**src/rtl/morse_pkg.sv**
```systemverilog
// rtl/morse_pkg.sv - Morse letter codes, A-H pattern/length table and receiver FSM states
package morse_pkg;

    typedef enum logic [2:0] {
        LTR_A = 3'd0, LTR_B = 3'd1, LTR_C = 3'd2, LTR_D = 3'd3,
        LTR_E = 3'd4, LTR_F = 3'd5, LTR_G = 3'd6, LTR_H = 3'd7
    } letter_t;

    // pattern bit0 is the first symbol sent; 1 = dash
    localparam logic [3:0] PAT_A = 4'b0010;  localparam logic [2:0] LEN_A = 3'd2;
    localparam logic [3:0] PAT_B = 4'b0001;  localparam logic [2:0] LEN_B = 3'd4;
    localparam logic [3:0] PAT_C = 4'b0101;  localparam logic [2:0] LEN_C = 3'd4;
    localparam logic [3:0] PAT_D = 4'b0001;  localparam logic [2:0] LEN_D = 3'd3;
    localparam logic [3:0] PAT_E = 4'b0000;  localparam logic [2:0] LEN_E = 3'd1;
    localparam logic [3:0] PAT_F = 4'b0100;  localparam logic [2:0] LEN_F = 3'd4;
    localparam logic [3:0] PAT_G = 4'b0011;  localparam logic [2:0] LEN_G = 3'd3;
    localparam logic [3:0] PAT_H = 4'b0000;  localparam logic [2:0] LEN_H = 3'd4;

    typedef enum logic [2:0] {
        ST_IDLE, ST_MARK, ST_SPACE, ST_ABORT, ST_DECODE
    } state_t;

    typedef struct packed {
        logic    hit;
        letter_t code;
    } decode_t;

    function automatic decode_t decode_symbols(input logic [3:0] pattern, input logic [2:0] length);
        decode_t d;
        d.hit  = 1'b1;
        d.code = LTR_A;
        case ({length, pattern})
            {LEN_A, PAT_A}: d.code = LTR_A;
            {LEN_B, PAT_B}: d.code = LTR_B;
            {LEN_C, PAT_C}: d.code = LTR_C;
            {LEN_D, PAT_D}: d.code = LTR_D;
            {LEN_E, PAT_E}: d.code = LTR_E;
            {LEN_F, PAT_F}: d.code = LTR_F;
            {LEN_G, PAT_G}: d.code = LTR_G;
            {LEN_H, PAT_H}: d.code = LTR_H;
            default:        d.hit  = 1'b0;
        endcase
        return d;
    endfunction

endpackage

```
**src/rtl/morse_code_receiver_if.sv**
```systemverilog
// rtl/morse_code_receiver_if.sv - Morse line input and decoded-letter outputs
interface morse_code_receiver_if;
    logic       key_in;
    logic [2:0] letter;
    logic       letter_valid;
    logic       letter_error;
    logic [3:0] pattern;
    logic [2:0] length;

    modport master (output key_in, input letter, letter_valid, letter_error, pattern, length);
    modport slave  (input key_in, output letter, letter_valid, letter_error, pattern, length);
endinterface

```
**src/rtl/morse_unit_timer.sv**
```systemverilog
// rtl/morse_unit_timer.sv - tick prescaler feeding a saturating 3-bit Morse unit counter
module morse_unit_timer #(
    parameter int TICKS_PER_UNIT = 25000000
) (
    input  logic       clk,
    input  logic       rst,
    input  logic       clear,
    input  logic       tick_enable,
    output logic [2:0] units
);
    localparam int TICK_W = (TICKS_PER_UNIT > 1) ? $clog2(TICKS_PER_UNIT) : 1;
    localparam logic [TICK_W-1:0] TICK_LAST = TICK_W'(TICKS_PER_UNIT - 1);

    logic [TICK_W-1:0] tick;

    always_ff @(posedge clk or posedge rst) begin
        if (rst) begin
            tick  <= '0;
            units <= '0;
        end else if (clear) begin
            tick  <= '0;
            units <= '0;
        end else if (tick_enable) begin
            if (tick == TICK_LAST) begin
                tick <= '0;
                if (units != 3'd7)
                    units <= units + 3'd1;
            end else begin
                tick <= tick + TICK_W'(1);
            end
        end
    end
endmodule

```
**src/rtl/morse_code_receiver.sv**
```systemverilog
// rtl/morse_code_receiver.sv - Morse A-H letter receiver; MORSE_RX_GLITCH_FILTER_EN adds a 16-cycle input debounce
module morse_code_receiver
    import morse_pkg::*;
#(
    parameter int TICKS_PER_UNIT   = 25000000,
    parameter int DASH_MIN_UNITS   = 2,
    parameter int LETTER_GAP_UNITS = 3
) (
    input logic CLOCK_50,
    input logic reset,
    morse_code_receiver_if.slave bus
);
    localparam logic [2:0] DASH_MIN = 3'(DASH_MIN_UNITS);
    localparam logic [2:0] GAP      = 3'(LETTER_GAP_UNITS);

    logic       key_meta, key_s, key_lvl, key_prev;
    logic       rise, fall;
    logic [2:0] units;
    state_t     state;
    letter_t    letter_q;
    logic [3:0] pattern_q;
    logic [2:0] length_q;
    logic       valid_q, error_q;
    decode_t    dec;

    always_ff @(posedge CLOCK_50 or posedge reset) begin
        if (reset) begin
            key_meta <= 1'b0;
            key_s    <= 1'b0;
        end else begin
            key_meta <= bus.key_in;
            key_s    <= key_meta;
        end
    end

`ifdef MORSE_RX_GLITCH_FILTER_EN
    logic [3:0] stable_cnt;
    logic       key_f;

    // a new level must persist for 16 consecutive cycles before it is adopted
    always_ff @(posedge CLOCK_50 or posedge reset) begin
        if (reset) begin
            stable_cnt <= '0;
            key_f      <= 1'b0;
        end else if (key_s == key_f) begin
            stable_cnt <= '0;
        end else if (stable_cnt == 4'd15) begin
            stable_cnt <= '0;
            key_f      <= key_s;
        end else begin
            stable_cnt <= stable_cnt + 4'd1;
        end
    end
    assign key_lvl = key_f;
`else
    assign key_lvl = key_s;
`endif

    always_ff @(posedge CLOCK_50 or posedge reset) begin
        if (reset) key_prev <= 1'b0;
        else       key_prev <= key_lvl;
    end

    assign rise = key_lvl & ~key_prev;
    assign fall = ~key_lvl & key_prev;
    assign dec  = decode_symbols(pattern_q, length_q);

    morse_unit_timer #(.TICKS_PER_UNIT(TICKS_PER_UNIT)) u_timer (
        .clk        (CLOCK_50),
        .rst        (reset),
        .clear      (rise | fall),
        .tick_enable(state != ST_IDLE),
        .units      (units)
    );

    always_ff @(posedge CLOCK_50 or posedge reset) begin
        if (reset) begin
            state     <= ST_IDLE;
            letter_q  <= LTR_A;
            pattern_q <= '0;
            length_q  <= '0;
            valid_q   <= 1'b0;
            error_q   <= 1'b0;
        end else begin
            valid_q <= 1'b0;
            error_q <= 1'b0;
            case (state)
                ST_IDLE: if (rise) begin
                    pattern_q <= '0;
                    length_q  <= '0;
                    letter_q  <= LTR_A;
                    state     <= ST_MARK;
                end
                ST_MARK: if (fall) begin
                    if (length_q == 3'd4) begin
                        state <= ST_ABORT;
                    end else begin
                        pattern_q[length_q[1:0]] <= (units >= DASH_MIN);
                        length_q <= length_q + 3'd1;
                        state    <= ST_SPACE;
                    end
                end
                // the gap test wins over a coincident rise so the letter is never split
                ST_SPACE: if (units >= GAP) begin
                    valid_q <= dec.hit;
                    error_q <= ~dec.hit;
                    if (dec.hit) letter_q <= dec.code;
                    state <= ST_DECODE;
                end else if (rise) begin
                    state <= ST_MARK;
                end
                ST_ABORT: if (!key_lvl && units >= GAP) begin
                    error_q <= 1'b1;
                    state   <= ST_IDLE;
                end
                ST_DECODE: state <= ST_IDLE;
                default:   state <= ST_IDLE;
            endcase
        end
    end

    assign bus.letter       = letter_q;
    assign bus.letter_valid = valid_q;
    assign bus.letter_error = error_q;
    assign bus.pattern      = pattern_q;
    assign bus.length       = length_q;
endmodule

```
**src/flat_wrapper.sv**
```systemverilog
// flat-port wrapper written by rule: the top's interface ports become plain ports
module morse_code_receiver_flat import morse_pkg::*;
#(
    parameter int TICKS_PER_UNIT   = 25000000,
    parameter int DASH_MIN_UNITS   = 2,
    parameter int LETTER_GAP_UNITS = 3
)
  (CLOCK_50, reset, bus_key_in, bus_letter, bus_letter_valid, bus_letter_error, bus_pattern, bus_length);
  morse_code_receiver_if bus_i ();
  input logic CLOCK_50;
  input logic reset;
  input wire logic [$bits(bus_i.key_in)-1:0] bus_key_in;
  output wire logic [$bits(bus_i.letter)-1:0] bus_letter;
  output wire logic [$bits(bus_i.letter_valid)-1:0] bus_letter_valid;
  output wire logic [$bits(bus_i.letter_error)-1:0] bus_letter_error;
  output wire logic [$bits(bus_i.pattern)-1:0] bus_pattern;
  output wire logic [$bits(bus_i.length)-1:0] bus_length;
  assign bus_i.key_in = bus_key_in;
  assign bus_letter = bus_i.letter;
  assign bus_letter_valid = bus_i.letter_valid;
  assign bus_letter_error = bus_i.letter_error;
  assign bus_pattern = bus_i.pattern;
  assign bus_length = bus_i.length;
  morse_code_receiver #(.TICKS_PER_UNIT(TICKS_PER_UNIT), .DASH_MIN_UNITS(DASH_MIN_UNITS), .LETTER_GAP_UNITS(LETTER_GAP_UNITS)) u_core (.CLOCK_50(CLOCK_50), .reset(reset), .bus(bus_i));
endmodule
```
**config.mk**
```make
export PLATFORM = asap7
export DESIGN_NAME = morse_code_receiver_flat
export DESIGN_NICKNAME = d
export VERILOG_FILES = /design/src/rtl/morse_pkg.sv /design/src/rtl/morse_code_receiver_if.sv /design/src/rtl/morse_unit_timer.sv /design/src/rtl/morse_code_receiver.sv /design/src/flat_wrapper.sv
export SDC_FILE = /design/constraint.sdc
export NUM_CORES = 1
export LEC_CHECK = 0
export ABC_CLOCK_PERIOD_IN_PS = 1433
export BUFFER_PORTS_ARGS = -buffer_cell BUFx2_ASAP7_75t_R
export CAP_MARGIN = 10
export CORE_MARGIN = 1.2
export CORE_UTILIZATION = 40
export CORNER = WC
export DETAILED_ROUTE_END_ITERATION = 10
export SYNTH_ARGS = -nofsm -noshare
export SYNTH_HDL_FRONTEND = slang
export SYNTH_HIERARCHICAL = 1
export SYNTH_MINIMUM_KEEP_SIZE = 0
export SYNTH_SLANG_ARGS = --single-unit
export TNS_END_PERCENT = 100
```
**constraint.sdc**
```tcl
# times in ps, capacitances in fF
create_clock -name CLOCK_50 -period 1433 [get_ports CLOCK_50]
set_input_delay 214.95 -clock CLOCK_50 [delete_from_list [all_inputs] [get_ports CLOCK_50]]
set_output_delay 214.95 -clock CLOCK_50 [all_outputs]
set_load 1 [all_outputs]
```
Word level (Yosys, flattened, before mapping)
Cells that the tools add are included.
{ "totals": {"in_bits": 3, "register_bits": 46} }
{ "op_classes": {"n_reduce_logical": 15, "n_addsub": 3, "mux": 34, "n_bitwise": 6, "n_eq_ne": 20, "magnitude_cmp": 4} }
{ "op_table": {"columns": ["operator", "count"], "rows": [
  ["25-bit 2-to-1 mux", 3],
  ["3-bit 2-to-1 mux", 13],
  ["7-bit == test, second input constant", 4],
  ["25-bit by 1-bit adder with 25-bit output, second input constant", 1],
  ["25-bit == test, second input constant", 1],
  ["7-bit by 6-bit == test with 1-bit output, second input constant", 3],
  ["3-bit case mux with 7 select lines", 1],
  ["4-bit 2-to-1 mux", 3],
  ["3-bit case mux with 2 select lines", 2],
  ["3-bit case mux with 4 select lines", 1],
  ["2-bit by 1-bit != test with 1-bit output, second input constant", 5],
  ["2-bit nonzero test", 5],
  ["4-bit case mux with 2 select lines", 1],
  ["4-bit AND reduction", 2],
  ["8-bit OR reduction", 1],
  ["7-bit by 5-bit == test with 1-bit output, second input constant", 1],
  ["1-bit 2-to-1 mux", 7],
  ["3-bit by 1-bit adder with 3-bit output, second input constant", 2],
  ["3-bit by 2-bit == test with 1-bit output, second input constant", 2],
  ["3-bit by 2-bit greater-or-equal comparator with 1-bit output, second input constant", 2],
  ["4-bit bitwise mux", 1],
  ["3-bit by 1-bit == test with 1-bit output, second input constant", 1],
  ["3-bit == test, second input constant", 1],
  ["3-bit logical NOT", 1],
  ["other kinds (14)", 18]
]} }

Depth between registers and ports, before layout
{ "depth": {"word_depth": 8, "ltp_mapped": 8, "ltp_nobuf": 7} }

Modules after synthesis
Netlist, hierarchy kept.
{ "by_module_without_submodules": {"columns": ["mod", "cells_each", "n_inst", "area_per_inst_um2"], "rows": [
  ["morse_unit_timer", 141, 1, 21.826],
  ["morse_code_receiver", 119, 1, 15.965]
]} }

Least setup slack after synthesis
Ideal clock, no wire load.
{ "synth_timing": {"path_kind": "register to register", "from": "reg u_core.key_s (netlist: u_core/key_lvl)", "to": "reg u_core.u_timer.tick[21]", "setup_time_ps": 33.9, "setup_slack_ps": 944.0, "path_buffers": 0, "synth_period_minus_slack_ps": 489.0, "stages_incl_launch_ff": 7, "t_arrival_ps": 455.1, "required_ps": 1399.1, "cell_sequence": "DFFASRHQNx1 XOR2x2 NOR2x1 OR4x1 OR4x1 XOR2x2 AND2x2"} }
{ "synth_via": {"elab_chain_cells": 4, "elab_cells_between_ends": 6, "classes_between": "mux (1); bitwise (4); reduce/logical (1)"} }
{ "synth_rtl": {"columns": ["element", "line", "rtl"], "rows": [
  ["from (decl)", "morse_code_receiver.sv:16", "logic key_meta, key_s, key_lvl, key_prev;"],
  ["from (signal assigned)", "morse_code_receiver.sv:32", "key_s <= key_meta;"],
  ["1-bit inverter", "morse_code_receiver.sv:65", "assign fall = ~key_lvl & key_prev;"],
  ["1-bit bitwise AND", "morse_code_receiver.sv:65", null],
  ["1-bit OR (*)", "morse_code_receiver.sv:71", ".clear (rise | fall),"],
  ["25-bit 2-to-1 mux or 2-bit nonzero test (tied branches)", null, null],
  ["to (signal assigned)", "morse_unit_timer.sv:29", "tick <= tick + TICK_W'(1);"],
  ["to (decl)", "morse_unit_timer.sv:14", "logic [TICK_W-1:0] tick;"]
]} }
Every way passes the cells marked *; elsewhere a longest branch is shown, timed or not.
A chain may end at the register's enable or synchronous reset.

Final worst setup path
{ "layout_timing": {"from": "reg u_core.length_q[0] (netlist: u_core/bus.length[0])", "to": "out bus_length[0]"} }
{ "layout_lines": {"columns": ["element", "line", "rtl"], "rows": [
  ["from (decl)", "morse_code_receiver.sv:22", "logic [2:0] length_q;"],
  ["from (signal assigned)", "morse_code_receiver.sv:99", "length_q <= length_q + 3'd1;"],
  ["to (decl)", "flat_wrapper.sv:17", "output wire logic [$bits(bus_i.length)-1:0] bus_length;"]
]} }
No word-level cell between the ends.

==> flow_metrics.py <==
metrics = {
    "run_status": {
        "status": "finished clean",
    },
    "worst_setup_path": {
        "reg2reg_from": "u_core/key_lvl",
        "timing.reg2reg.worst_path_depth": 6,
        "worstPathRequired_ps": 1218,
        "rr_endpoint": "u_core/u_timer/tick[21]",
        "crit_arrival_ps": 331,
        "endpoint_kind": "output port",
        "cp-start-kind": "register",
        "cp_max_fo": 8,
        "crit_path_start": "u_core/bus.length[0]",
        "endpoint": "bus_length[0]",
        "ff2ff_setup_slack_ps": 911,
        "critPathKind": "register to output port",
    },
    "worst_hold_path": {
        "hold_path_class": "register to register",
    },
    "routing": {
        "drt_iter0_markers": 119,
        "final_antenna_net_count": 0,
        "firstDrtPassIters": 3,
        "routedWlPerCell_um": 1.657,
        "drcViolationCount": 0,
        "wirelength_um": 633,
        "vias_per_cell": 6.560,
        "via_count": 2506,
    },
    "floorplan": {
        "die_w_um": 12.12,
        "rows": 35,
        "core_um2": 91.34,
        "dieArea_um2": 146.9,
        "io_pins": 15,
        "die_y_um": 12.12,
        "start_util_pct": 41.37,
    },
    "power_and_ir_drop": {
        "p_clk_share_pct": 29.3,
        "ir_drop_mv": 0.4855,
        "p_int_mw": 0.03476,
        "swShare_pct": 38.80,
        "p_switching_mw": 0.02230,
        "seqPwrFrac_pct": 41.9,
        "leakage_nw": 415.0,
        "power_density_nw_per_um2": 1361,
        "combPwrFrac_pct": 28.8,
    },
    "finish": {
        "num-nets-final": 314,
        "area_growth_pct": 11.77,
        "final_layout_size_suffix_gt1_share_pct": 25.32,
        "fillers": 472,
        "antennaDiodeCount": 0,
    },
    "timing": {
        "finalHoldWorstSlack_ps": 68.36,
        "skew_ps": 12.47,
        "rsz0062_at_grt": "false",
        "fmax_mhz": 1833,
        "final-hold-violation-count": 0,
        "finalSetupViolCount": 0,
        "fin_tns_setup_ps": 0,
        "slew_violations": 0,
        "slew-limit-headroom_pct": 23.50,
        "period_share_pct": 38.07,
        "min_period_ps": 545.6,
        "worst_pin_slew_ps": 244.8,
    },
    "logic_synthesis": {
        "synthCells": 260,
        "synthesis.area_um2": 37.79,
        "avgSynthCellArea_um2": 0.1453,
        "ys_seq_area_share_pct": 46.14,
        "synth-seq-cells": 46,
        "synth-warning-count": 34,
        "async_flop_share_pct": 100.0,
        "synthFlopType": "DFFASRHQNx1",
        "ys_types": 36,
    },
    "clock_tree": {
        "post-cts-setup-buffers": 0,
        "cts_buffers": 5,
        "post_cts_resized": 0,
        "cts_tree": "built",
        "clockBufferDepth": 2,
        "clk_latency_ps": 87,
        "cts_max_level": 2,
        "holdBufCountCts": 0,
        "clk_pin_slew_worst_paths_ps": 64,
        "clockRootBuffer": "BUFx2",
        "numClockSinks": 46,
    },
    "global_route": {
        "grt.total_usage_pct": 5.419,
        "grt_pass1_vias": 2206,
        "overflow": 0,
        "grt_start_max_net_pins": 29,
        "grt_pass1_wl_mm": 1.077,
    },
    "place": {
        "io_buffers": 14,
        "dp_hpwl_um": 465.2,
        "globalplace.congestion": 0.5663,
    },
    "job": {
        "cap_viol_max_count": 0,
    },
}
## synthesized netlist by cell type, types with 2 or more instances
cell	instances	area share (%)
NOR2x1	8	1.9
BUFx2	5	0.96
XNOR2x2	3	1.3
OR4x1	9	2.4
TIEHIx1	2	0.23
AO22x1	4	1.4
OA211x2	4	1.2
OR3x1	13	3.0
OA21x2	7	1.9
OAI21x1	11	3.4
NOR2x2	2	0.77
NAND2x2	2	0.77
INVx1	25	2.9
DFFASRHQNx1	46	46
OR5x1	9	2.8
XOR2x2	8	3.4
AO32x1	8	2.5
BUFx3	6	1.4
BUFx6f	3	1.2
AO21x1	14	3.2
AND4x1	3	0.81
AND3x1	20	4.6
INVx2	5	0.77
OR2x2	5	1.2
AND2x2	15	3.5
NAND2x1	12	2.8
AOI21x1	2	0.62
## placed cells by master (no fill, tap or decap), types with 5 or more instances in the layout
cell,Yosys,layout
OR2x2,5,5
OR4x1,9,9
INVx1,25,25
XOR2x2,8,8
INVx2,5,5
BUFx2,5,20
AND3x1,20,20
DFFASRHQNx1,46,46
AND2x2,15,15
OAI21x1,11,11
NAND2x1,12,12
NOR2x1,8,8
OA21x2,7,7
TIEHIx1,2,46
OR5x1,9,9
AO32x1,8,8
OR3x1,13,13
AO21x1,14,14
## stage by stage
step / total power, mW / util [%] / worst slack, ps / instances / area, um^2
global route: 0.06003 / 46.24 / 869.8 / 382 / 42.24
CTS: 0.05799 / 46.24 / 883.6 / 382 / 42.24
global placement: 0.04112 / 45.33 / 927.5 / 374 / 41.41
detailed placement: 0.04126 / 45.33 / 920.1 / 374 / 41.41
finish: 0.05747 / 46.24 / 887.4 / 382 / 42.24
floorplan: 0.03981 / - / 944.0 / 304 / 39.72
## routing by layer
metal	wire, um	part of all wire [%]	GRT usage (%)	up-vias
M1	-	-	-	955
M2	289	46	14.75	1409
M3	284	45	9.167	128
M4	46	7.3	1.364	14
M5	13	2.1	1.461	0
M6	0	0	0	0
M7	0	0	0	-
## sequential cells by signal (all words and copies together), names as in the netlist, 3 cells and up
name	count
u_core/u_timer/tick	25
u_core/bus.pattern	4
u_core/bus.length	3
u_core/bus.letter	3
u_core/state	3
u_core/u_timer/units	3
## area by class of cell
type                    instances  area, um^2  share of cell area [%]
inverters                      31       1.473                   3.486
repair buffers                 15       1.094                   2.589
tie cells                      46       2.012                   4.764
clock buffers                   7      0.7436                   1.760
well taps                      70       2.041                   4.833
flip-flops and latches         46       17.44                   41.28
clock inverters                 1     0.08748                  0.2071
multi-input cells             166       17.35                   41.08
## kinds of logic after synthesis
kind of cell,count (synthesis),synth area share [%]
and+or+nand+nor,104,26.62
AOI/OAI and AO/OA,51,14.62
DFF,46,46.14
buffers and inverters,46,7.716
xor gates and xnor gates,11,4.668
other,2,0.2315
## worst max-delay path, cell delays in order, from the launching register on
cell and delay [ps]:
DFFASRHQNx1 162, INVx2 42, BUFx2 41
## how the worst min path moves through the flow
stage | slack, ps | depth (start not counted) | to | startpoint
2_1_floorplan | 67 | 1 | u_core/key_lvl | u_core/key_meta
3_3_place_gp | 70 | 1 | u_core/key_lvl | u_core/key_meta
3_5_place_dp | 71 | 1 | u_core/key_lvl | u_core/key_meta
4_1_cts | 69 | 1 | u_core/key_lvl | u_core/key_meta
5_1_grt | 72 | 1 | u_core/key_lvl | u_core/key_meta
6_report | 68 | 1 | u_core/key_lvl | u_core/key_meta
## power by group through the flow
stage               Sequential, mW  Combinational, mW  Clock (mW)
finish                      0.0241             0.0165      0.0168
global route                0.0243             0.0177      0.0180
CTS                         0.0241             0.0166      0.0173
detailed placement          0.0247             0.0166           0
global placement            0.0246             0.0165           0
floorplan                   0.0232             0.0166           0
Note: power is estimated with default switching activity, not from simulation.
